File: src/rtl/bcd_down_timer_if.sv
// Control/status bundle for the BCD countdown timer.
// The master drives load, start, pause and load_val. The slave (the timer)
// returns the count and the status flags.
interface bcd_down_timer_if #(
    parameter int DIGITS = 2
);
    logic                  load;
    logic                  start;
    logic                  pause;
    logic [4*DIGITS-1:0]   load_val;
    logic [4*DIGITS-1:0]   q;
    logic                  busy;
    logic                  done;
    logic                  zero;

    modport master (
        output load, start, pause, load_val,
        input  q, busy, done, zero
    );

    modport slave (
        input  load, start, pause, load_val,
        output q, busy, done, zero
    );
endinterface

File: src/rtl/bcd_down_timer.sv
// Multi-digit BCD countdown timer.
// Loads a start value and counts down one step per clk while running.
// It holds while paused and pulses done when the count reaches zero.
// With AUTO_RLD set, it reloads load_val at zero and keeps running.
// All outputs come from registers.
module bcd_down_timer #(
    parameter int DIGITS   = 2,
    parameter bit AUTO_RLD = 1'b0
) (
    input  logic             clk,
    input  logic             reset,
    bcd_down_timer_if.slave  tmr
);
    localparam int W = 4 * DIGITS;

    typedef enum logic [1:0] {
        IDLE  = 2'd0,
        RUN   = 2'd1,
        PAUSE = 2'd2,
        DONE  = 2'd3
    } state_t;

    state_t         state, state_n;
    logic [W-1:0]   q_r, q_n;
    logic           busy_r, done_r, zero_r;
    logic           done_n;
    logic [W-1:0]   load_san;

    // Clamp every nibble above 9 to 9, so the count always holds valid BCD.
    function automatic logic [W-1:0] sanitize(input logic [W-1:0] v);
        logic [W-1:0] r;
        r = '0;
        for (int k = 0; k < DIGITS; k++) begin
            r[4*k +: 4] = (v[4*k +: 4] > 4'd9) ? 4'd9 : v[4*k +: 4];
        end
        return r;
    endfunction

    // BCD decrement: digit k borrows only when every lower digit is 0.
    // A digit that borrows while at 0 wraps to 9.
    function automatic logic [W-1:0] bcd_dec(input logic [W-1:0] v);
        logic [W-1:0] r;
        logic         borrow;
        r      = v;
        borrow = 1'b1;
        for (int k = 0; k < DIGITS; k++) begin
            if (borrow) begin
                r[4*k +: 4] = (v[4*k +: 4] == 4'd0) ? 4'd9 : v[4*k +: 4] - 4'd1;
            end
            borrow = borrow & (v[4*k +: 4] == 4'd0);
        end
        return r;
    endfunction

    assign load_san = sanitize(tmr.load_val);

    // Next state and next count, with priority load > start > pause > count.
    always_comb begin
        // NOTE: every output of this block gets a default first, so no path leaves a latch behind.
        state_n = state;
        q_n     = q_r;
        done_n  = 1'b0;
        if (tmr.load) begin
            state_n = IDLE;
            q_n     = load_san;
        end else begin
            unique case (state)
                IDLE, DONE: begin
                    if (tmr.start) begin
                        if (q_r == '0) begin
                            state_n = DONE;
                            done_n  = 1'b1;
                        end else if (tmr.pause) begin
                            state_n = PAUSE;
                        end else begin
                            state_n = RUN;
                        end
                    end
                end
                RUN: begin
                    if (tmr.pause) begin
                        state_n = PAUSE;
                    end else if (q_r == W'(1) || q_r == '0) begin
                        // Terminal step: either reload and keep going, or stop at zero.
                        done_n = 1'b1;
                        if (AUTO_RLD) begin
                            q_n = load_san;
                        end else begin
                            q_n     = '0;
                            state_n = DONE;
                        end
                    end else begin
                        q_n = bcd_dec(q_r);
                    end
                end
                PAUSE: begin
                    if (!tmr.pause) state_n = RUN;
                end
                default: state_n = IDLE;
            endcase
        end
    end

    // State, count and status registers. A reset clears everything immediately.
    always_ff @(posedge clk or negedge reset) begin
        if (!reset) begin
            state  <= IDLE;
            q_r    <= '0;
            busy_r <= 1'b0;
            done_r <= 1'b0;
            zero_r <= 1'b1;
        end else begin
            // NOTE: non-blocking assignments, so every register samples pre-edge values.
            state  <= state_n;
            q_r    <= q_n;
            busy_r <= (state_n == RUN) || (state_n == PAUSE);
            done_r <= done_n;
            zero_r <= (q_n == '0);
        end
    end

    assign tmr.q    = q_r;
    assign tmr.busy = busy_r;
    assign tmr.done = done_r;
    assign tmr.zero = zero_r;
endmodule

File: src/flat_wrapper.sv
// flat-port wrapper written by rule: the top's interface ports become plain ports
module bcd_down_timer_flat 
#(
    parameter int DIGITS   = 2,
    parameter bit AUTO_RLD = 1'b0
)
  (clk, reset, tmr_load, tmr_start, tmr_pause, tmr_load_val, tmr_q, tmr_busy, tmr_done, tmr_zero);
  bcd_down_timer_if #(.DIGITS(DIGITS)) tmr_i ();
  input  logic clk;
  input  logic reset;
  input wire logic [$bits(tmr_i.load)-1:0] tmr_load;
  input wire logic [$bits(tmr_i.start)-1:0] tmr_start;
  input wire logic [$bits(tmr_i.pause)-1:0] tmr_pause;
  input wire logic [$bits(tmr_i.load_val)-1:0] tmr_load_val;
  output wire logic [$bits(tmr_i.q)-1:0] tmr_q;
  output wire logic [$bits(tmr_i.busy)-1:0] tmr_busy;
  output wire logic [$bits(tmr_i.done)-1:0] tmr_done;
  output wire logic [$bits(tmr_i.zero)-1:0] tmr_zero;
  assign tmr_i.load = tmr_load;
  assign tmr_i.start = tmr_start;
  assign tmr_i.pause = tmr_pause;
  assign tmr_i.load_val = tmr_load_val;
  assign tmr_q = tmr_i.q;
  assign tmr_busy = tmr_i.busy;
  assign tmr_done = tmr_i.done;
  assign tmr_zero = tmr_i.zero;
  bcd_down_timer #(.DIGITS(DIGITS), .AUTO_RLD(AUTO_RLD)) u_core (.clk(clk), .reset(reset), .tmr(tmr_i));
endmodule
File: config.mk
export PLATFORM = ihp-sg13g2
export DESIGN_NAME = bcd_down_timer_flat
export DESIGN_NICKNAME = d
export VERILOG_FILES = /design/src/rtl/bcd_down_timer_if.sv /design/src/rtl/bcd_down_timer.sv /design/src/flat_wrapper.sv
export SDC_FILE = /design/constraint.sdc
export NUM_CORES = 1
export LEC_CHECK = 0
export BUFFER_PORTS_ARGS = -buffer_cell sg13g2_buf_2
export CAP_MARGIN = 20
export CORE_AREA = 24 24 87 90
export DETAILED_ROUTE_END_ITERATION = 6
export DIE_AREA = 0 0 111 114
export PLACE_DENSITY = 0.61
export SLEW_MARGIN = 40
export SYNTH_ARGS = -nofsm -noshare
export SYNTH_HDL_FRONTEND = slang
export SYNTH_SLANG_ARGS = --single-unit
export TNS_END_PERCENT = 50
File: constraint.sdc
create_clock -name clk -period 2.8 [get_ports clk]
set_input_delay 0.42 -clock clk [delete_from_list [all_inputs] [get_ports clk]]
set_output_delay 0.42 -clock clk [all_outputs]
set_load 0.01 [all_outputs]
==> run_results.csv, run 1 <==
group,metric,value,unit
timing,finalSetupViolCount,0,
synthesis,ys_seq_elements,13,
clock_tree,cts_tree,"done",
timing,holdWs,0.404,ns
place,portBuffers,23,
worst_setup_path,cp_max_fo,8,
run,cap_violations,0,
place,place_congestion,0.488,
synthesis,syn_avg_cell_area,15.5,sq um
power,power.leakage,140,nW
clock_tree,cts_hold_buf,0,
worst_setup_path,cpPeakStageDelay,0.18,ns
timing,rsz0062_at_grt,"no",
timing,finalCriticalPeriod,1.42,ns
detailed_routing,drt-initial-drc-count,60,
detailed_routing,drt-total-wl,2.96,mm
power,vdd_drop_max,1.47,mV
synthesis,postSynthCellCount,91,
worst_setup_path,critPathKind,"in -> reg",
power,fin_total_pwr,391,uW
floorplan,die-area,0.0127,sq mm
floorplan,coreArea,0.00380,sq mm
timing,setup_tns,0,ns
global_route,grt_usage,3.42,%
timing,finalClockSkew,0.0115,ns
clock_tree,cts_buffers,3,
detailed_routing,vias,709,
layout,areaGrowthSynthToFinish,15.9,%
synthesis,synth_seq_area_share,45.1,%
floorplan,die_y,114,microns
global_route,antenna_found_initial,0,
global_route,grt_max_degree,9,
worst_hold_path,hold_path_class,"reg -> reg",
clock_tree,cts_setup_buffers,0,
timing,relSlewSlack,89.8,%
power,powerDensity,238,mW/mm^2
floorplan,rows,16,
worst_setup_path,critPathSlowestCell,"buf_1",
worst_setup_path,cp_common_cell,"buf_1",
global_route,grt_pass1_vias,760,
clock_tree,clk_pin_slew_worst_paths,0.08,ns
synthesis,synth_area,0.00141,sq mm
floorplan,initial_core_util,37.2,%
global_route,overflow,0,
synthesis,synth_fp_nets,104,
clock_tree,cts-resized-gates,0,
detailed_routing,ant_nets,0,
global_route,grt_first_pass_wirelength,4.76,mm
synthesis,ys_types,26,
layout,drive_gt1_share,26.9,%
detailed_routing,drc,0,
place,dp_hpwl,2.46,mm
layout,num_antenna_cells,0,
detailed_routing,first_pass_iters,4,
clock_tree,clk_path_buf_depth,2,
floorplan,nWellTaps,0,
clock_tree,root_buffer,"buf_2",
timing,max_freq,706,MHz
clock_tree,clock-sinks,13,
clock_tree,htreeDepth,1,
timing,period_share,50.6,%
outcome,status,"finished clean",
synthesis,ys_warn_count,1,
layout,num-nets-final,133,
timing,drv_fanout,0,
worst_setup_path,worst_setup_path_end_kind,"flop",
timing,hold_viol,0,
detailed_routing,via_per_inst,5.96,
worst_setup_path,crit_chain,"buf_2 > buf_1 > buf_1 > inv_1 > nor2_1 > a22oi_1 > or3_1 > or4_1",
floorplan,die_x,111,microns
worst_setup_path,cp_data_arrival_time,1.48,ns
worst_setup_path,cp.required,2.86,ns
detailed_routing,wl_per_cell,24.9,microns
floorplan,num_io_pins,24,
worst_setup_path,crit_path_start_kind,"primary input",
clock_tree,clk_latency,0.18,ns
timing,drv_slew,0,
timing,tightest_slew,0.257,ns
-- report_power, final --
part	switching (mW)	internal [mW]	total, mW
Sequential	0.0119	0.260	0.272
Combinational	0.0294	0.0279	0.0574
Clock	0.0384	0.0227	0.0612
Total	0.0798	0.311	0.391
-- routing by layer --
metal | vias up | global-route usage, % | routed length [microns]
Metal5 | - | 0 | 0
Metal1 | 394 | - | -
Metal3 | 2 | 5.91 | 1360
Metal2 | 313 | 8.02 | 1590
Metal4 | 0 | 0 | 11
-- path summary, 6_finish.rpt --
check	from	endpoint	slack, ns	depth (start not counted)
worst min register to register	u_core.tmr.q[7]	u_core.tmr.q[7]	0.40	2
min in group asynchronous	reset	u_core.tmr.q[1]	0.47	1
worst min-delay path	u_core.tmr.q[7]	u_core.tmr.q[7]	0.40	2
max in group asynchronous	reset	u_core.tmr.zero	2.03	2
worst max register to register	u_core.tmr.q[5]	u_core.tmr.busy	1.42	6
worst max-delay path	tmr_load	u_core.tmr.zero	1.38	8
-- registers in the layout, indices dropped and copies added (netlist names) --
| name | cells |
|---|---|
| u_core.tmr.done | 1 |
| u_core.tmr.busy | 1 |
| u_core.tmr.q | 8 |
| u_core.tmr.zero | 1 |
| u_core.state | 2 |
-- critical path, delay by kind of cell --
family | cells | cell delay, ns
AO/OA/AOI/OAI | 1 | 0.08
AND/OR/NAND/NOR | 3 | 0.44
buffers and inverters | 4 | 0.54
-- synth_stat cells --
cell / instances / share of area (%)
dfrbpq_1: 13 / 45
o21ai_1: 10 / 6.4
nor2_1: 8 / 4.1
nand2b_1: 7 / 4.5
nand2_1: 6 / 3.1
a22oi_1: 5 / 3.8
inv_1: 5 / 1.9
nor4_1: 5 / 3.9
a21oi_1: 4 / 2.6
nor3_1: 4 / 2.6
nand3b_1: 3 / 2.7
nor2b_1: 3 / 1.9
nand3_1: 2 / 1.3
or2_1: 2 / 1.3
or3_1: 2 / 1.8
or3_2: 2 / 2.1
a221oi_1: 1 / 1.0
buf_4: 1 / 1.0
buf_8: 1 / 1.7
mux2_1: 1 / 1.3
mux2_2: 1 / 1.4
nand4_1: 1 / 0.77
nor2b_2: 1 / 0.90
nor3_2: 1 / 1.2
or2_2: 1 / 0.77
or4_1: 1 / 1.0
-- per-stage QoR --
| stage | utilization (%) | cells | worst slack [ns] | cell area [sq um] |
|---|---|---|---|---|
| detailed placement | 42.2 | 115 | 1.20 | 1610 |
| global route | 43.1 | 119 | 1.22 | 1640 |
| global placement | 42.2 | 115 | 1.20 | 1610 |
| floorplan | - | 91 | 1.46 | 1410 |
| CTS | 43.1 | 119 | 1.40 | 1640 |
| finish | 43.1 | 119 | 1.38 | 1640 |
-- cells by family after synthesis --
group	synth area share, %
AOI/OAI and AO/OA	13.9
buffers and inverters	4.62
DFF	45.1
muxes	2.70
and+or+nand+nor	33.8
-- cell usage in the layout (no fill, tap or decap) --
master,count
inv_1,6
or2_2,1
nand3_1,2
nor3_2,1
buf_2,26
nor2_1,8
a221oi_1,1
mux2_2,1
nand2_1,6
nor3_1,4
buf_1,3
or3_1,2
dfrbpq_1,13
nor4_1,5
or3_2,2
or4_1,1
nand4_1,1
or2_1,2
o21ai_1,10
nor2b_2,1
mux2_1,1
nand2b_1,7
a22oi_1,5
nand3b_1,3
a21oi_1,4
nor2b_1,3
-- final cells by class --
type	instances	area [sq um]
Clock inverter	1	5.44
Inverter	5	27.2
Clock buffer	3	27.2
Fill cell	253	2160
Timing Repair Buffer	26	230
Sequential cell	13	637
Multi-Input combinational cell	71	711
(Power assumes the default switching activity.)
==> inputs of run 2 (changes only) <==
--- a/config.mk
+++ b/config.mk
@@ -10,7 +10,7 @@
 export CORE_AREA = 24 24 87 90
 export DETAILED_ROUTE_END_ITERATION = 6
 export DIE_AREA = 0 0 111 114
-export PLACE_DENSITY = 0.61
+export PLACE_DENSITY = 0.63
 export SLEW_MARGIN = 40
 export SYNTH_ARGS = -nofsm -noshare
 export SYNTH_HDL_FRONTEND = slang
==> constraint.sdc (replaced) <==
create_clock -name clk -period 1.2 [get_ports clk]
set_input_delay 0.18 -clock clk [delete_from_list [all_inputs] [get_ports clk]]
set_output_delay 0.18 -clock clk [all_outputs]
set_load 0.01 [all_outputs]
==> run_results.csv, run 2 (synthesized netlist as in run 1, its figures left out) <==
group,metric,value,unit
global_route,grt_usage,3.78,%
timing,drv_fanout,0,
clock_tree,htreeDepth,1,
clock_tree,clock-sinks,13,
detailed_routing,metal3_length,1.46,mm
detailed_routing,metal4_length,150,microns
place,dp_hpwl,2.68,mm
power,power.leakage,128,nW
worst_setup_path,worstReg2RegStart,"u_core.tmr.q[1]",
global_route,grt_max_degree,9,
place,pre_cts_ws,-0.0533,ns
place,place_area,0.00175,sq mm
detailed_routing,wl_metal2,1.80,mm
run,cap_violations,0,
detailed_routing,drc,0,
clock_tree,clk_pin_slew_worst_paths,0.07,ns
worst_setup_path,cpPeakStageDelay,0.21,ns
floorplan,initial_core_util,37.2,%
worst_setup_path,crit_chain,"nor3_2 > buf_1 > nand3_1 > mux2_2 > a22oi_1 > or3_1 > or4_1",
timing,rsz0062_at_grt,"yes",
timing,relSlewSlack,91.7,%
place,place_congestion,0.502,
layout,fillers,245,
global_route,overflow,0,
detailed_routing,vias,854,
detailed_routing,first_pass_iters,4,
timing,period_share,101,%
floorplan,coreArea,0.00380,sq mm
detailed_routing,drt-total-wl,3.40,mm
detailed_routing,wl_per_cell,24.3,microns
worst_setup_path,critPathSlowestCell,"dfrbpq_1",
worst_setup_path,cp_max_fo,2,
timing,holdWs,0.211,ns
layout,drive_gt1_share,32.1,%
worst_setup_path,cp-startpoint,"u_core.tmr.q[1]",
clock_tree,cts_hold_buf,0,
power,powerDensity,514,mW/mm^2
layout,largest_register_ffs,8,
layout,num-nets-final,154,
layout,areaGrowthSynthToFinish,30.4,%
floorplan,rows,16,
layout,layout_common_cells,"buf_2 (30), buf_1 (20), o21ai_1 (10), dfrbpq_1 (10), nor2_1 (8)",
clock_tree,root_buffer,"buf_2",
worst_setup_path,cp.required,1.26,ns
timing,hold_viol,0,
global_route,grt_pass1_vias,850,
clock_tree,cts_tree,"done",
place,portBuffers,23,
power,fin_total_pwr,948,uW
worst_setup_path,crit_path_start_kind,"flop",
power,vdd_drop_max,4.54,mV
clock_tree,clk_latency,0.17,ns
detailed_routing,via_per_inst,6.10,
layout,num_antenna_cells,0,
worst_hold_path,min-delay-start,"tmr_load_val[2]",
floorplan,die-area,0.0127,sq mm
timing,finalCriticalPeriod,1.21,ns
worst_hold_path,hold_path_class,"in -> reg",
timing,finalSetupViolCount,1,
floorplan,nWellTaps,0,
worst_setup_path,worst_setup_path_end_kind,"flop",
global_route,grt_first_pass_wirelength,5.26,mm
worst_setup_path,critPathKind,"reg -> reg",
clock_tree,cts_buffers,3,
global_route,antenna_found_initial,0,
floorplan,die_x,111,microns
floorplan,num_io_pins,24,
worst_setup_path,cp_data_arrival_time,1.28,ns
timing,drv_slew,0,
outcome,status,"finished with violations",
detailed_routing,drt-initial-drc-count,33,
floorplan,die_y,114,microns
timing,max_freq,825,MHz
timing,finalClockSkew,0.00165,ns
layout,final_util,48.5,%
clock_tree,clk_path_buf_depth,2,
layout,final_common_cell,"buf_2",
detailed_routing,ant_nets,0,
timing,setup_slack,-0.0119,ns
timing,tightest_slew,0.209,ns
outcome,violations,"negative setup slack",
layout,final_area,0.00184,sq mm
==> run 2: cell types whose count changed in the layout (fill, tap and decap cells not counted), moves of 2 or more <==
cell	before	now
buf_1	3	20
buf_2	26	30
dfrbpq_1	13	10
dfrbpq_2	0	3
nor4_1	5	3
nor4_2	0	2
==> run 2: cell type report <==
type / instances / area [sq um] / share of cell area [%]
inverters: 5 / 29.0 / 1.57
multi-input cells: 71 / 749 / 40.6
clock buffers: 3 / 27.2 / 1.48
repair buffers: 47 / 390 / 21.2
flip-flops and latches: 13 / 642 / 34.8
clock inverters: 1 / 5.44 / 0.295
==> run 2: power by group <==
part | internal (mW) | total, mW | switching, mW
Combinational | 0.0837 | 0.185 | 0.101
Sequential | 0.610 | 0.622 | 0.0125
Clock | 0.0529 | 0.142 | 0.0886
==> run 2: through the flow <==
step	TNS (ns)	instances
after floorplan	0	91
after global placement	0	134
after detailed placement	-0.103	134
after CTS	0	138
after global routing	-0.102	140
final	-0.0119	140
==> run 2: metal layers <==
| layer | vias up | part of all wire (%) | GRT usage, % |
|---|---|---|---|
| Metal3 | 29 | 43 | 6.02 |
| Metal1 | 436 | - | - |
| Metal5 | - | 0 | 0 |
| Metal2 | 389 | 53 | 9.56 |
| Metal4 | 0 | 4.4 | 0 |
==> run 2: repair_timing <==
action                     in CTS  in global routing
setup endpoints to repair       2                  3
pin swaps                       0                  6
setup buffers                   0                  2
gates resized for setup         3                  9
==> run 2: worst paths after layout <==
kind                       cells after the start         endpoint  slack [ns]
min in group asynchronous                      1  u_core.tmr.q[0]        0.25
min reg2reg                                    3  u_core.tmr.q[2]        0.47
max reg2reg                                    7  u_core.tmr.zero       -0.01
min                                            3  u_core.tmr.q[2]        0.21
max in group asynchronous                      2  u_core.tmr.q[6]        0.68
max                                            7  u_core.tmr.zero       -0.01
==> run 2: critical path: cells and delay by family (launching register included) <==
family | cells | cell delay, ns
and+or+nand+nor | 4 | 0.55
DFF | 1 | 0.21
muxes | 1 | 0.17
buffers and inverters | 1 | 0.11
AOI/OAI and AO/OA | 1 | 0.07
==> inputs of run 3 (changes only) <==
--- a/config.mk
+++ b/config.mk
@@ -10,7 +10,8 @@
 export CORE_AREA = 24 24 87 90
 export DETAILED_ROUTE_END_ITERATION = 6
 export DIE_AREA = 0 0 111 114
-export PLACE_DENSITY = 0.63
+export GPL_ROUTABILITY_DRIVEN = 0
+export PLACE_DENSITY = 0.7
 export SLEW_MARGIN = 40
 export SYNTH_ARGS = -nofsm -noshare
 export SYNTH_HDL_FRONTEND = slang
==> constraint.sdc (replaced) <==
create_clock -name clk -period 1.2 [get_ports clk]
set_input_delay 0.18 -clock clk [delete_from_list [all_inputs] [get_ports clk]]
set_output_delay 0.18 -clock clk [all_outputs]
set_load 0.05 [all_outputs]
==> run_results.csv, run 3 (synthesized netlist as in run 1, its figures left out) <==
group,metric,value,unit
place,place_area,0.00170,sq mm
global_route,grt.metal3_usage,5.29,%
timing,tightest_slew,0.187,ns
power,p_comb_share,21.5,%
floorplan,rows,16,
power,p_seq_share,64.1,%
timing,setup_tns,-0.0242,ns
power,internal-power,746,uW
detailed_routing,via_per_inst,5.93,
global_route,grt_pass1_vias,818,
worst_setup_path,cp.required,1.26,ns
worst_setup_path,crit_path_start_kind,"flop",
global_route,grt_max_degree,9,
layout,areaGrowthSynthToFinish,26.7,%
clock_tree,htreeDepth,1,
place,portBuffers,23,
clock_tree,clk_pin_slew_worst_paths,0.08,ns
layout,num_antenna_cells,0,
global_route,antenna_found_initial,0,
worst_setup_path,cpPeakStageDelay,0.21,ns
power,powerDensity,551,mW/mm^2
detailed_routing,ant_nets,0,
global_route,metal2_usage,10.7,%
global_route,grt.busiest_layer,"Metal2",
layout,final_util,47.1,%
floorplan,die_x,111,microns
timing,drv_slew,0,
layout,drive_gt1_share,34.3,%
worst_setup_path,cp_top_family,"simple AND/OR/NAND/NOR gates",
power,p_switching,241,uW
worst_setup_path,critPathSlowestCell,"dfrbpq_2",
power,switching_share,24.4,%
timing,holdWs,0.203,ns
clock_tree,clock-sinks,13,
clock_tree,cts_tree,"done",
detailed_routing,vias,795,
run,cap_violations,0,
timing,period_share,102,%
clock_tree,clk_path_buf_depth,2,
global_route,grt_util_metal4,0,%
floorplan,coreArea,0.00380,sq mm
place,dp_hpwl,2.64,mm
floorplan,die-area,0.0127,sq mm
timing,finalCriticalPeriod,1.22,ns
timing,max_freq,817,MHz
detailed_routing,drt-initial-drc-count,69,
global_route,grt_first_pass_wirelength,5.22,mm
layout,final_common_cell,"buf_2",
timing,finalClockSkew,0.00552,ns
clock_tree,cts_buffers,3,
place,place_inst,124,
detailed_routing,drt-total-wl,3.36,mm
floorplan,die_y,114,microns
floorplan,num_io_pins,24,
power,clkPwrFrac,14.4,%
clock_tree,clk_latency,0.17,ns
global_route,overflow,0,
power,fin_total_pwr,987,uW
detailed_routing,drc,0,
outcome,violations,"negative setup slack",
layout,largest_register_ffs,8,
timing,drv_fanout,0,
layout,instances_no_fill,134,
floorplan,nWellTaps,0,
place,pre_cts_ws,-0.0491,ns
layout,num-nets-final,148,
layout,layout_common_cells,"buf_2 (29), buf_1 (15), o21ai_1 (10)",
timing,rsz0062_at_grt,"yes",
worst_setup_path,worst_setup_path_end_kind,"flop",
timing,setup_slack,-0.0242,ns
worst_setup_path,critPathKind,"reg -> reg",
layout,fillers,245,
global_route,grt_usage,3.80,%
worst_setup_path,critPathBufInv,1,
worst_setup_path,crit_chain,"nor4_2 > buf_2 > or2_1 > mux2_2 > a22oi_1 > or3_1 > or4_1",
timing,relSlewSlack,92.5,%
worst_setup_path,cp_max_fo,2,
timing,hold_viol,0,
clock_tree,cts_hold_buf,0,
detailed_routing,first_pass_iters,4,
outcome,status,"finished with violations",
detailed_routing,wl_per_cell,25.1,microns
clock_tree,root_buffer,"buf_2",
worst_setup_path,cp_data_arrival_time,1.28,ns
power,power.leakage,132,nW
floorplan,initial_core_util,37.2,%
timing,finalSetupViolCount,1,
layout,final_area,0.00179,sq mm
worst_hold_path,hold_path_class,"in -> reg",
power,vdd_drop_max,3.04,mV
run 3: path summary, 6_finish.rpt:
kind / from / to / slack [ns] / cells past startpoint
min reg2reg: u_core.tmr.q[4] / u_core.tmr.done / 0.39 / 3
min in group asynchronous: reset / u_core.tmr.q[1] / 0.23 / 1
min: tmr_load_val[1] / u_core.tmr.q[1] / 0.20 / 3
max reg2reg: u_core.tmr.q[5] / u_core.tmr.zero / -0.02 / 7
max: u_core.tmr.q[5] / u_core.tmr.zero / -0.02 / 7
max in group asynchronous: reset / u_core.tmr.q[7] / 0.76 / 2
run 3: repair_timing:
action                                  CTS  global route
resized for setup                         1             5
setup buffers                             2             4
pin swaps                                 1             4
endpoints found under the setup margin    2             2
run 3: routing by layer:
metal   vias to the layer above  routed length (microns)
Metal5                        -                        0
Metal4                        0                       47
Metal3                       20                     1390
Metal2                      350                     1920
Metal1                      425                        -
run 3: final cells by class:
cell class	instances	area [sq um]	area share (%)
flip-flops and latches	13	650	36.3
clock inverters	1	5.44	0.304
inverters	5	27.2	1.52
clock buffers	3	27.2	1.52
repair buffers	41	345	19.3
multi-input cells	71	737	41.1
run 3: worst min-delay path, cell delays in order:
cell,delay (ns)
buf_2,0.06
nand3b_1,0.04
o21ai_1,0.06
run 3: power by group through the flow:
stage	registers (mW)	clock network (mW)	logic (mW)
after CTS	0.631	0.146	0.203
after global placement	0.641	0	0.197
after global routing	0.634	0.164	0.232
final	0.632	0.142	0.212
after floorplan	0.694	0	0.0755
after detailed placement	0.643	0	0.200
